<file path="src/rtl/instr_fetch_pkg.sv">
// Shared definitions for the instruction fetch unit: FSM state encoding,
// default reset PC and fetch timeout, and instruction field positions.
package instr_fetch_pkg;

    typedef enum logic [1:0] {
        ST_IDLE  = 2'd0,
        ST_FETCH = 2'd1,
        ST_EXEC  = 2'd2,
        ST_HALT  = 2'd3
    } state_t;

    localparam int unsigned XLEN         = 32;
    localparam logic [31:0] IF_RESET_PC  = 32'h0000_3000;
    localparam int unsigned IF_MAX_WAIT  = 15;

    // Instruction word field positions
    localparam int unsigned OPCODE_MSB   = 31;
    localparam int unsigned OPCODE_LSB   = 26;
    localparam int unsigned FUNCT_MSB    = 5;
    localparam int unsigned FUNCT_LSB    = 0;
    localparam int unsigned TARGET_MSB   = 25;
    localparam int unsigned OPCODE_W     = 6;
    localparam int unsigned FUNCT_W      = 6;
    localparam int unsigned TARGET_W     = 26;

endpackage

</file>
<file path="src/rtl/instr_fetch_npc_sel.sv">
// Next-PC selection (combinational).
//   pc        : address of the executing instruction
//   target    : IR[25:0] jump target field
//   imm_ext   : sign-extended branch offset in words
//   branch    : bit0 = beq, bit1 = bne
//   zero      : ALU zero flag
//   jump      : unconditional jump, highest priority
//   next_pc_c : selected next PC
module npc_sel
    import instr_fetch_pkg::*;
(
    input  logic [XLEN-1:0]     pc,
    input  logic [TARGET_W-1:0] target,
    input  logic [XLEN-1:0]     imm_ext,
    input  logic [1:0]          branch,
    input  logic                zero,
    input  logic                jump,
    output logic [XLEN-1:0]     next_pc_c
);

    logic [XLEN-1:0] pc_plus4;
    logic [XLEN-1:0] branch_tgt;
    logic            taken;

    assign pc_plus4   = pc + 32'd4;
    assign branch_tgt = pc_plus4 + (imm_ext << 2);
    assign taken      = (branch[0] & zero) | (branch[1] & ~zero);

    // Jump beats branch beats sequential
    always_comb begin
        next_pc_c = pc_plus4;
        if (jump) begin
            next_pc_c = {pc_plus4[31:28], target, 2'b00};
        end else if (taken) begin
            next_pc_c = branch_tgt;
        end
    end

endmodule

</file>
<file path="src/rtl/instr_fetch.sv">
// Instruction fetch unit: fetches one word per instruction from imem,
// holds it in IR during execution, then advances PC via npc_sel.
//   clk, rst_n             : clock, async active-low reset
//   imem_req/addr          : read request and word-aligned address
//   imem_ack/rdata         : read data valid and instruction word
//   branch, zero, jump,
//   imm_ext                : next-PC controls, used in the non-stalled EXEC cycle
//   stall                  : hold current instruction in EXEC
//   instr, opcode, funct   : IR and its decoder fields
//   pc                     : address of the IR instruction
//   instr_valid            : IR is executing
//   retired                : completed instruction count
//   fetch_err              : sticky imem timeout
module instr_fetch
    import instr_fetch_pkg::*;
#(
    parameter logic [31:0] RESET_PC = IF_RESET_PC,
    parameter int unsigned MAX_WAIT = IF_MAX_WAIT
) (
    input  logic                clk,
    input  logic                rst_n,
    output logic                imem_req,
    output logic [XLEN-1:0]     imem_addr,
    input  logic                imem_ack,
    input  logic [XLEN-1:0]     imem_rdata,
    input  logic [1:0]          branch,
    input  logic                zero,
    input  logic                jump,
    input  logic [XLEN-1:0]     imm_ext,
    input  logic                stall,
    output logic [XLEN-1:0]     instr,
    output logic [OPCODE_W-1:0] opcode,
    output logic [FUNCT_W-1:0]  funct,
    output logic [XLEN-1:0]     pc,
    output logic                instr_valid,
    output logic [XLEN-1:0]     retired,
    output logic                fetch_err
);

    localparam int unsigned     WAIT_W    = (MAX_WAIT > 1) ? $clog2(MAX_WAIT) : 1;
    localparam logic [WAIT_W-1:0] WAIT_LAST = WAIT_W'(MAX_WAIT - 1);
    localparam logic [31:0]     PC_INIT   = {RESET_PC[31:2], 2'b00};

    state_t            state_q, state_d;
    logic [XLEN-1:0]   pc_q, pc_d;
    logic [XLEN-1:0]   ir_q, ir_d;
    logic [XLEN-1:0]   addr_q, addr_d;
    logic [XLEN-1:0]   retired_q, retired_d;
    logic [WAIT_W-1:0] wait_q, wait_d;
    logic              req_q, req_d;
    logic              valid_q, valid_d;
    logic              err_q, err_d;
    logic [XLEN-1:0]   next_pc_c;

    npc_sel u_npc_sel (
        .pc        (pc_q),
        .target    (ir_q[TARGET_MSB:0]),
        .imm_ext   (imm_ext),
        .branch    (branch),
        .zero      (zero),
        .jump      (jump),
        .next_pc_c (next_pc_c)
    );

    // State and registered outputs
    always_ff @(posedge clk or negedge rst_n) begin
        if (!rst_n) begin
            state_q   <= ST_IDLE;
            pc_q      <= PC_INIT;
            ir_q      <= '0;
            addr_q    <= PC_INIT;
            retired_q <= '0;
            wait_q    <= '0;
            req_q     <= 1'b0;
            valid_q   <= 1'b0;
            err_q     <= 1'b0;
        end else begin
            state_q   <= state_d;
            pc_q      <= pc_d;
            ir_q      <= ir_d;
            addr_q    <= addr_d;
            retired_q <= retired_d;
            wait_q    <= wait_d;
            req_q     <= req_d;
            valid_q   <= valid_d;
            err_q     <= err_d;
        end
    end

    // Next state and next register values
    always_comb begin
        state_d   = state_q;
        pc_d      = pc_q;
        ir_d      = ir_q;
        addr_d    = addr_q;
        retired_d = retired_q;
        wait_d    = wait_q;
        err_d     = err_q;

        case (state_q)
            ST_IDLE: begin
                state_d = ST_FETCH;
            end
            ST_FETCH: begin
                if (imem_ack) begin
                    ir_d    = imem_rdata;
                    wait_d  = '0;
                    state_d = ST_EXEC;
                end else if (wait_q == WAIT_LAST) begin
                    err_d   = 1'b1;
                    state_d = ST_HALT;
                end else begin
                    wait_d  = wait_q + WAIT_W'(1);
                end
            end
            ST_EXEC: begin
                if (!stall) begin
                    pc_d      = next_pc_c;
                    addr_d    = next_pc_c;
                    retired_d = retired_q + 32'd1;
                    state_d   = ST_FETCH;
                end
            end
            ST_HALT: begin
                state_d = ST_HALT;
            end
            default: begin
                state_d = ST_IDLE;
            end
        endcase

        // req/valid are registered copies of the upcoming state
        req_d   = (state_d == ST_FETCH);
        valid_d = (state_d == ST_EXEC);
    end

    assign imem_req    = req_q;
    assign imem_addr   = addr_q;
    assign instr       = ir_q;
    assign opcode      = ir_q[OPCODE_MSB:OPCODE_LSB];
    assign funct       = ir_q[FUNCT_MSB:FUNCT_LSB];
    assign pc          = pc_q;
    assign instr_valid = valid_q;
    assign retired     = retired_q;
    assign fetch_err   = err_q;

endmodule
</file>
<file path="config.mk">
export PLATFORM = asap7
export DESIGN_NAME = instr_fetch
export DESIGN_NICKNAME = d
export VERILOG_FILES = /design/src/rtl/instr_fetch_pkg.sv /design/src/rtl/instr_fetch_npc_sel.sv /design/src/rtl/instr_fetch.sv
export SDC_FILE = /design/constraint.sdc
export NUM_CORES = 1
export LEC_CHECK = 0
export ABC_AREA = 1
export BUFFER_PORTS_ARGS = -buffer_cell BUFx2_ASAP7_75t_R
export CAP_MARGIN = 20
export CORE_AREA = 1 1 26.1 26.3
export CORNER = BC
export DETAILED_ROUTE_END_ITERATION = 10
export DIE_AREA = 0 0 27.1 27.3
export GPL_ROUTABILITY_DRIVEN = 0
export PLACE_DENSITY_LB_ADDON = 0.25
export SYNTH_ARGS = -nofsm -noshare
export SYNTH_HDL_FRONTEND = slang
export SYNTH_HIERARCHICAL = 1
export SYNTH_MINIMUM_KEEP_SIZE = 0
export SYNTH_SLANG_ARGS = --single-unit
</file>
<file path="constraint.sdc">
# times in ps, capacitances in fF
create_clock -name clk -period 810 [get_ports clk]
set_input_delay 121.5 -clock clk [delete_from_list [all_inputs] [get_ports clk]]
set_output_delay 121.5 -clock clk [all_outputs]
set_load 1 [all_outputs]
</file>
== After elaboration in Yosys (flattened, before gate mapping) ==
Index checks and enable logic that the tools add are counted.
Storage, ports and cells
  register bits after elaboration: 105
  latch bits: 0
  memory bits (writable): 0
  bits in read-only memories: 0
  bits of input ports: 72
  memories kept: 0
Cells by class
  add/subtract/negate cells: 4
  multiply operators: 0
  divide/modulo/power cells: 0
  $lt $le $gt $ge: 0
  eq/ne operators: 7
  shift operators: 0
  mux-type cells: 8
  bitwise gates (word level): 6
  reductions and logical operators: 5
Operators with widths (number)
  $mux 32: 2
  $add 32x1->32 const B: 1
  $add 32x3->32 const B: 1
  $add 32x32->32: 1
  $mux 4: 2
  $pmux 2 s4: 1
  $eq 2x2->1 const B: 3
  $mux 2: 3
  $reduce_and 2->1: 3
  $add 4x1->4 const B: 1
  $eq 2x1->1 const B: 2
  $eq 4x4->1 const B: 1
  $not 1->1: 3
  $reduce_and 3->1: 1
  $and 1x1->1: 2
  $logic_not 2->1: 1
  $ne 2x2->1 const B: 1
  $or 1x1->1: 1

== Longest topological paths before layout ==
Gate-level depths: netlist of the first run.
  word-level depth: 5
  depth in mapped cells: 21
  mapped depth without buffers: 20

== Cells and area by module ==
The synthesis of the first run kept the hierarchy.
By module, submodules not included
  instr_fetch: instances 1, cells an instance 596, area each 81.473 sq um, sequential area each 39.803 sq um
  npc_sel: instances 1, cells an instance 751, area each 74.343 sq um, sequential area each 0.000 sq um

== Worst setup path after synthesis of the first run ==
Ideal clock, no wire load.
  path kind: input to register
  from: input port imm_ext[0]
  to: register addr_q[29] (netlist: imem_addr[29])
  setup time: 14.8 ps
  data arrival time: 380.0 ps
  slack: 415.3 ps
  stages: 16
  path buffers: 0
  cell sequence: INVx1 NOR2x1 INVx1 FAx1 FAx1 NOR3x1 OAI21x1 OA21x2 NOR2x1 NOR2x2 NOR2x2 OAI21x1 NAND2x1 AND2x2 OAI21x1 AO21x1
On the way
  word-level cells in the longest chain between the ends: 3
Ends and longest elaborated chain
  start, declared: line instr_fetch.sv:29  | input logic [XLEN-1:0] imm_ext,
  $add 32x32->32: line instr_fetch_npc_sel.sv:26  | assign branch_tgt = pc_plus4 + (imm_ext << 2);
  $mux 32: line instr_fetch_npc_sel.sv:34  | end else if (taken) begin
  $mux 32: line instr_fetch_npc_sel.sv:32  | if (jump) begin
  net next_pc_c[29]: line instr_fetch.sv:53  | logic [XLEN-1:0] next_pc_c;
  end signal, assigned: line instr_fetch.sv:81  | addr_q <= addr_d;
  end, declared: line instr_fetch.sv:47  | logic [XLEN-1:0] addr_q, addr_d;
The timed path passes the listed nets, and every way through them passes these cells.
A chain may end at the register's enable or synchronous reset.

== Final worst setup path of the first run ==
Ends and elaborated chain as after synthesis.

==> results of run 1 <==
==> flip-flops by register name, indices dropped and copies added (netlist names) <==
register / flops
instr: 32
wait_q: 4
fetch_err: 1
state_q: 2
retired: 32
imem_req: 1
instr_valid: 1
imem_addr: 32
==> per-layer routing <==
| layer | share of wire | global-route usage |
|---|---|---|
| M5 | 0.040 | 0.0200 |
| M7 | 0 | 0 |
| M6 | 0 | 0 |
| M2 | 0.41 | 0.152 |
| M4 | 0.061 | 0.0158 |
| M3 | 0.49 | 0.139 |
==> power groups by stage <==
stage	Clock [mW]	Combinational [mW]	Sequential (mW)
finish	0.145	1.06	0.303
global route	0.154	1.11	0.306
CTS	0.149	1.07	0.304
detailed placement	0	1.06	0.309
global placement	0	1.06	0.308
floorplan	0	0.881	0.305
==> how the worst max path moves through the flow <==
| stage | end | slack, ps | cells past startpoint |
|---|---|---|---|
| floorplan | imem_addr[29] | 415 | 16 |
| global placement | imem_addr[29] | 377 | 17 |
| detailed placement | imem_addr[29] | 376 | 17 |
| CTS | imem_addr[29] | 424 | 17 |
| global route | imem_addr[23] | 411 | 17 |
| finish | imem_addr[29] | 422 | 17 |
==> cell type report <==
cell class / instances / area share
Timing Repair Buffer: 215 / 0.0895
Sequential cell: 105 / 0.222
Inverter: 261 / 0.0651
Tie cell: 105 / 0.0257
Clock inverter: 4 / 0.00448
Tap cell: 186 / 0.0303
Clock buffer: 12 / 0.0115
Multi-Input combinational cell: 906 / 0.551
==> cell usage in the layout (no fill, tap or decap), types with 4 or more instances in the layout <==
cell         Yosys  layout
INVx1          248     248
BUFx2           63     213
NOR2x1         191     190
NAND2x1        172     172
DFFASRHQNx1    105     105
TIEHIx1          1     105
AO21x1          99      99
OAI21x1         81      81
AOI21x1         76      76
XOR2x2          64      64
AND2x2          56      56
NAND3x1         37      37
NAND2x2         22      22
OA21x2          21      21
NOR2x2          17      18
NOR3x1          13      13
INVx2           11      11
BUFx8            0      10
XNOR2x2          7       7
AND3x1           6       6
NAND3x2          5       5
OR2x2            4       4
MAJx2            4       4
AO22x1           4       4
==> cell families after synthesis <==
logic type	synth area share
buffers and inverters	0.112
adders and majority gates	0.00599
AOI/OAI and AO/OA	0.198
DFF	0.255
and+or+nand+nor	0.349
xor gates and xnor gates	0.0787
other	0.000281
==> flow_summary.toml, run 1 <==
[yosys]
synth.most_common_cell = "INVx1"
ys_top_cells_by_area = "DFFASRHQNx1 (26%), NOR2x1 (11%), NAND2x1 (9.7%)"
synth_common_cells = "INVx1 (248), NOR2x1 (191), NAND2x1 (172)"
syn_area_per_cell_um2 = 0.116
synth_largest_area_cell = "DFFASRHQNx1"
yosysSeqAreaShare = 0.255
syn-cell-area_um2 = 156
ys.flop_type = "DFFASRHQNx1"
netlist_instances = 1347
ys_warn_count = 33
yosys.area.top_type_share = 0.255
async_reset_ff_frac = 1.00
yosys.cell_types.count = 41
ys_seq_elements = 105

[routing]
route.m4.wl_um = 255
m3_length_um = 2030
post_drt_wl_per_cell_um = 2.31
ant_nets = 0
drc = 0
vias = 11490
wl_m2_um = 1700
wl_um = 4150
drtPass1Iterations = 6
drtIter0Drc = 134
vias_per_cell = 6.40

[min_path]
hp-start = "fetch_err"
hold-path-endpoint = "fetch_err"
hp-class = "reg -> reg"
holdPathStages = 1

[final_layout]
multi_input_area_um2 = 98.6
utilization = 0.284
fin_area_um2 = 179
final_nets = 1677
n_antenna_cell = 0
fin_cells = 1794
synthToLayoutAreaGrowth_pct = 14.8
drive_above_1_share = 0.280
seqCellArea_um2 = 39.8
fill_cells = 3024

[worst_setup_path]
reg2reg_slack_ps = 424
critPathLaunch = "imm_ext[0]"
crit_path_start_kind = "primary input"
crit_arrival_ps = 419
reg2reg_from = "imem_addr[2]"
crit_path_end_kind = "flip-flop"
path_delay_family = "simple AND/OR/NAND/NOR gates"
crit_top_cell = "OAI21x1"
slowest_stage = "FAx1"
slowest_delay_ps = 41
r2r_end = "imem_addr[18]"
r2r_cells = 16
cp_max_fo = 4
critPathKind = "in -> reg"
crit_chain = "BUFx2, INVx1, NOR2x1, INVx1, FAx1, FAx1, NOR3x1, OAI21x1, OA21x2, NOR2x1, NOR2x2, NOR2x2, OAI21x1, NAND2x1, AND2x2, OAI21x1, AO21x1"
critPathBufInv = 3
cp.required_ps = 841

[status]
outcome = "completed"

[sta]
period_minus_slack_ps = 388
finalCritPeriodShare = 0.479
clock_skew_ps = 4.30
setup_ws_ps = 422
fmax_mhz = 2580
setup_viol = 0
holdWs_ps = 37.6
rsz0062_at_grt = "no"
relSlewSlack = 0.227
slew_violations = 0
fin_tns_setup_ps = 0
hold_violations = 0
tightest_slew_ps = 247

[placed_design]
dp_hpwl_um = 3420
preCtsSetupSlack_ps = 376
dpl_cell_area_um2 = 176
dp.cells = 1777
port_buffers = 212

[floorplan]
start_util = 0.248
design.core.area_um2 = 629
die-area_um2 = 740
fp.dieW_um = 27.1
die_h_um = 27.3
placement_rows = 93
ios = 215

[pwr]
p_per_area_mw_per_mm2 = 8420
p_sw_mw = 0.738
ir_drop_mv = 1.48
netSwitchingFraction = 0.489
cellLeakagePower_nw = 95.6
p_clk_frac = 0.096
p_int_mw = 0.769
comb_power_share = 0.703
total_power_mw = 1.51
pwr-share-seq = 0.201

[clock_tree]
htree_levels = 3
numClockSinks = 105
tritoncts = "built"
cts.reportedPaths.clkPinSlew_ps = 19
clock_latency_ps = 45
clockBufferDepth = 2
post-cts-setup-buffer-count = 0
cts_buffers = 9
cts-resized-gates = 0
hold_buffers = 0
root_buffer = "BUFx8"

[global_route]
grt_first_pass_wirelength_um = 6140
track_usage = 0.0672
grt_max_degree = 106
first_global_vias = 10852
grt.overflow.total = 0

[flow_run]
max_cap_viol_count = 0
Power figures use the tool's default switching activity.
==> run 2: changes to the inputs <==
- clock period: 810 -> 393 ps (I/O delays scaled with it)
==> run 2 against run 1 <==
Compared with the run above: combinational power rose by 110%; largest cell class unchanged; non-clock buffer count is 17 higher; power grew 110%; sequential power up 110%; register-to-register slack got worse by 410 ps.
==> flow_summary.toml, run 2 (synthesis gave the netlist of run 1 again) <==
[pwr]
total_power_mw = 3.13
ir_drop_mv = 3.23
cellLeakagePower_nw = 96.8
p_per_area_mw_per_mm2 = 17400

[floorplan]
design.core.area_um2 = 629
die_h_um = 27.3
placement_rows = 93
die-area_um2 = 740
fp.dieW_um = 27.1
start_util = 0.248
ios = 215

[sta]
slew_violations = 0
clock_skew_ps = 4.99
relSlewSlack = 0.364
tightest_slew_ps = 204
finalCritPeriodShare = 0.966
period_minus_slack_ps = 380
setup_viol = 0
fin_tns_setup_ps = 0
fmax_mhz = 2630
rsz0062_at_grt = "no"
hold_violations = 0
holdWs_ps = 25.8

[clock_tree]
tritoncts = "built"
hold_buffers = 0
clock_latency_ps = 46
numClockSinks = 105
cts-resized-gates = 0
cts.reportedPaths.clkPinSlew_ps = 16
root_buffer = "BUFx8"
cts_buffers = 9
post-cts-setup-buffer-count = 0
clockBufferDepth = 2
htree_levels = 3

[worst_setup_path]
slowest_delay_ps = 40
r2r_end = "imem_addr[26]"
r2r_cells = 17
critPathLaunch = "imem_addr[2]"
critPathBufInv = 2
reg2reg_slack_ps = 13
crit_chain = "INVx1, NAND2x2, NOR2x2, NAND2x2, NOR2x1, XOR2x2, XOR2x2, NOR2x1, NAND2x1, INVx1, NAND2x1, AOI21x1, AND2x2, OAI21x1, NAND2x1, AOI21x1, AO21x1"
slowest_stage = "DFFASRHQNx1"
crit_arrival_ps = 409
crit_path_start_kind = "flip-flop"
cp.required_ps = 423
reg2reg_from = "imem_addr[2]"
cp_max_fo = 7
critPathKind = "reg -> reg"
crit_top_cell = "NAND2x1"
crit_path_end = "imem_addr[26]"
crit_path_end_kind = "flip-flop"
path_delay_family = "simple AND/OR/NAND/NOR gates"
path_depth = 17

[routing]
post_drt_wl_per_cell_um = 2.29
wl_um = 4140
vias_per_cell = 6.39
drc = 0
drtPass1Iterations = 4
drtIter0Drc = 116
vias = 11565
ant_nets = 0

[flow_run]
max_cap_viol_count = 0

[final_layout]
final_nets = 1694
utilization = 0.286
n_antenna_cell = 0
final_cell_mix = "INVx1 (248), BUFx2 (212), NOR2x1 (190)"
drive_above_1_share = 0.288
synthToLayoutAreaGrowth_pct = 15.6
layout.cells.most_common = "INVx1"
fin_area_um2 = 180
fill_cells = 3072

[placed_design]
port_buffers = 212
dpl_cell_area_um2 = 177
dp_hpwl_um = 3550

[global_route]
grt_max_degree = 48
track_usage = 0.0675
grt.overflow.total = 0
first_global_vias = 10755
grt_first_pass_wirelength_um = 6140

[status]
outcome = "completed"

[min_path]
hp-class = "in -> reg"
[run 2: cell types whose count changed in the layout (fill, tap and decap cells not counted)]
| cell | delta |
|---|---|
| BUFx12 | +1 |
| BUFx16f | -1 |
| BUFx2 | -1 |
| BUFx3 | +18 |
| CKINVDCx5p33 | -1 |
| INVx5 | +1 |
[run 2: area by class of cell]
cell class              instances  area (µm²)  area share
clock buffers                  12        2.22      0.0123
clock inverters                 4       0.583     0.00324
inverters                     261        11.6      0.0647
multi-input cells             906        98.6       0.547
flip-flops and latches        105        39.8       0.221
well taps                     186        5.42      0.0301
tie cells                     105        4.59      0.0255
repair buffers                232        17.3      0.0959
[run 2: routing by layer]
metal / vias up / track usage / wire length (µm)
M2: 6370 / 0.156 / 1690
M1: 4517 / - / -
M6: 0 / 0 / 0
M7: - / 0 / 0
M4: 171 / 0.0146 / 244
M5: 0 / 0.0188 / 167
M3: 507 / 0.138 / 2040
[run 2: where the power goes]
| part | internal, mW | total [mW] | leakage, nW | switching [mW] |
|---|---|---|---|---|
| clock network | 0.157 | 0.306 | 2.27 | 0.150 |
| registers | 0.545 | 0.626 | 11.8 | 0.0818 |
| logic | 0.913 | 2.20 | 82.7 | 1.29 |
| total | 1.61 | 3.13 | 96.8 | 1.52 |
[run 2: metrics by stage]
step / instances / worst slack [ps]
finish: 1811 / 13.4
global route: 1811 / 0.946
CTS: 1811 / 14.0
detailed placement: 1795 / 17.3
global placement: 1795 / 18.9
floorplan: 1451 / 46.1
[run 2: worst min path at each step]
| stage | startpoint | to | cells past startpoint | slack (ps) |
|---|---|---|---|---|
| detailed placement | fetch_err | fetch_err | 1 | 38 |
| global placement | fetch_err | fetch_err | 1 | 38 |
| finish | imem_rdata[11] | instr[11] | 2 | 26 |
| floorplan | rst_n | imem_addr[12] | 0 | 33 |
| global route | imem_rdata[22] | instr[22] | 2 | 21 |
| CTS | imem_rdata[27] | instr[27] | 2 | 22 |
==> run 3: changes to the inputs <==
--- a/config.mk
+++ b/config.mk
@@ -9,3 +9,2 @@
 export BUFFER_PORTS_ARGS = -buffer_cell BUFx2_ASAP7_75t_R
-export CAP_MARGIN = 20
 export CORE_AREA = 1 1 26.1 26.3
==> constraint.sdc (replaced) <==
# times in ps, capacitances in fF
create_clock -name clk -period 393 [get_ports clk]
set_input_delay 19.65 -clock clk [delete_from_list [all_inputs] [get_ports clk]]
set_output_delay 19.65 -clock clk [all_outputs]
set_load 1 [all_outputs]
==> run 3 against run 2 <==
Compared with the run above: clock skew fell by 0.66 ps; register-to-register slack improved by 2 ps; final area grew 2.7%; die area unchanged; wire length rose by 1.4%; worst hold slack got worse by 25 ps; combinational power about the same; cell count increased by 3.6%; largest power group unchanged.
==> flow_summary.toml, run 3 (synthesis gave the netlist of run 1 again) <==
[worst_setup_path]
crit_top_cell = "OAI21x1"
crit_arrival_ps = 411
crit_chain = "INVx1, XOR2x2, INVx1, FAx1, FAx1, NOR3x1, OAI21x1, OA21x2, NOR2x1, NOR2x2, NOR2x2, OAI21x1, NAND2x1, AND2x2, OAI21x1, AO21x1"
r2r_cells = 16
reg2reg_from = "imem_addr[2]"
cp_max_fo = 7
reg2reg_slack_ps = 15
critPathKind = "reg -> reg"
crit_path_end_kind = "flip-flop"
slowest_stage = "FAx1"
r2r_end = "imem_addr[29]"
crit_path_start_kind = "flip-flop"
cp.required_ps = 426
slowest_delay_ps = 41

[sta]
finalCritPeriodShare = 0.961
clock_skew_ps = 4.34
fin_tns_setup_ps = 0
relSlewSlack = 0.502
rsz0062_at_grt = "no"
fmax_mhz = 2650
hold_violations = 0
period_minus_slack_ps = 378
slew_violations = 0
setup_viol = 0
tightest_slew_ps = 159

[pwr]
p_per_area_mw_per_mm2 = 17100
total_power_mw = 3.16
cellLeakagePower_nw = 99.9
ir_drop_mv = 3.52

[floorplan]
design.core.area_um2 = 629
ios = 215
die-area_um2 = 740
fp.dieW_um = 27.1
placement_rows = 93
die_h_um = 27.3
start_util = 0.248

[routing]
ant_nets = 0
drtIter0Drc = 115
drtPass1Iterations = 4
vias = 11846
post_drt_wl_per_cell_um = 2.24
vias_per_cell = 6.31
wl_um = 4200
drc = 0

[clock_tree]
numClockSinks = 105
post-cts-setup-buffer-count = 0
clock_latency_ps = 45
htree_levels = 3
clockBufferDepth = 2
root_buffer = "BUFx8"
cts_buffers = 9
cts-resized-gates = 0
cts.reportedPaths.clkPinSlew_ps = 16
tritoncts = "built"

[final_layout]
layout.cells.most_common = "BUFx2"
n_antenna_cell = 0
final_nets = 1760
drive_above_1_share = 0.316
final_cell_mix = "BUFx2 (279), INVx1 (248), NOR2x1 (190)"
synthToLayoutAreaGrowth_pct = 18.7

[placed_design]
port_buffers = 212
dp_hpwl_um = 3530

[min_path]
hp-class = "in -> async"

[global_route]
grt.overflow.total = 0
track_usage = 0.0690
grt_first_pass_wirelength_um = 6330
grt_max_degree = 57
first_global_vias = 11209

[flow_run]
max_cap_viol_count = 0

[status]
outcome = "completed"
==> run 3: changes by cell type in the layout (fill, tap and decap cells not counted), sizes merged <==
cell  delta
BUF     +66
==> run 3: repair_timing <==
action,CTS,global route
hold buffers,67,0
endpoints found under the setup margin,0,0
hold endpoints to repair,64,0
==> run 3: metal layers <==
metal  vias up  global-route usage  wire length (µm)
M7           -                   0                 0
M4         169              0.0151               236
M2        6589               0.157              1710
M6           0                   0                 0
M5           0              0.0190               167
M1        4648                   -                 -
M3         440               0.143              2080
==> run 3: layout make-up <==
cell class,instances,area (µm²)
Clock inverter,4,0.583
Tie cell,105,4.59
Inverter,261,11.6
Sequential cell,105,39.8
Clock buffer,12,2.22
Timing Repair Buffer,298,22.2
Fill cell,3040,444
Tap cell,186,5.42
Multi-Input combinational cell,906,98.6
==> run 3: stage by stage <==
stage               hold WS (ps)  cells   util  setup WS, ps  cell area, µm²
finish                      1.17   1877  0.294          15.1             185
global placement            34.4   1794  0.282          18.5             177
detailed placement          34.7   1794  0.282          17.7             177
floorplan                  -6.14   1451      -          46.1             160
global route               0.277   1877  0.294        0.0722             185
CTS                         1.56   1877  0.294          14.5             185
==> run 3: how the worst max path moves through the flow <==
| stage | cells past startpoint | from | end |
|---|---|---|---|
| finish | 16 | imem_addr[2] | imem_addr[29] |
| CTS | 16 | imem_addr[2] | imem_addr[29] |
| global placement | 16 | imem_addr[2] | imem_addr[29] |
| global route | 16 | imem_addr[2] | imem_addr[29] |
| floorplan | 16 | imem_addr[2] | imem_addr[29] |
| detailed placement | 16 | imem_addr[2] | imem_addr[29] |
==> run 3: power by group <==
part	switching [mW]	total (mW)	leakage, nW	internal (mW)
Sequential	0.0832	0.628	11.8	0.544
Clock	0.153	0.309	2.27	0.157
Combinational	1.30	2.22	85.8	0.926
Total	1.54	3.16	99.9	1.63
==> run 3: worst max-delay path, delay by kind of cell, from the launching register on <==
family | cells | cell delay [ps]
and+or+nand+nor | 6 | 97
DFF | 1 | 40
adders and majority gates | 2 | 71
AOI/OAI and AO/OA | 5 | 84
xor gates and xnor gates | 1 | 31
buffers and inverters | 2 | 38
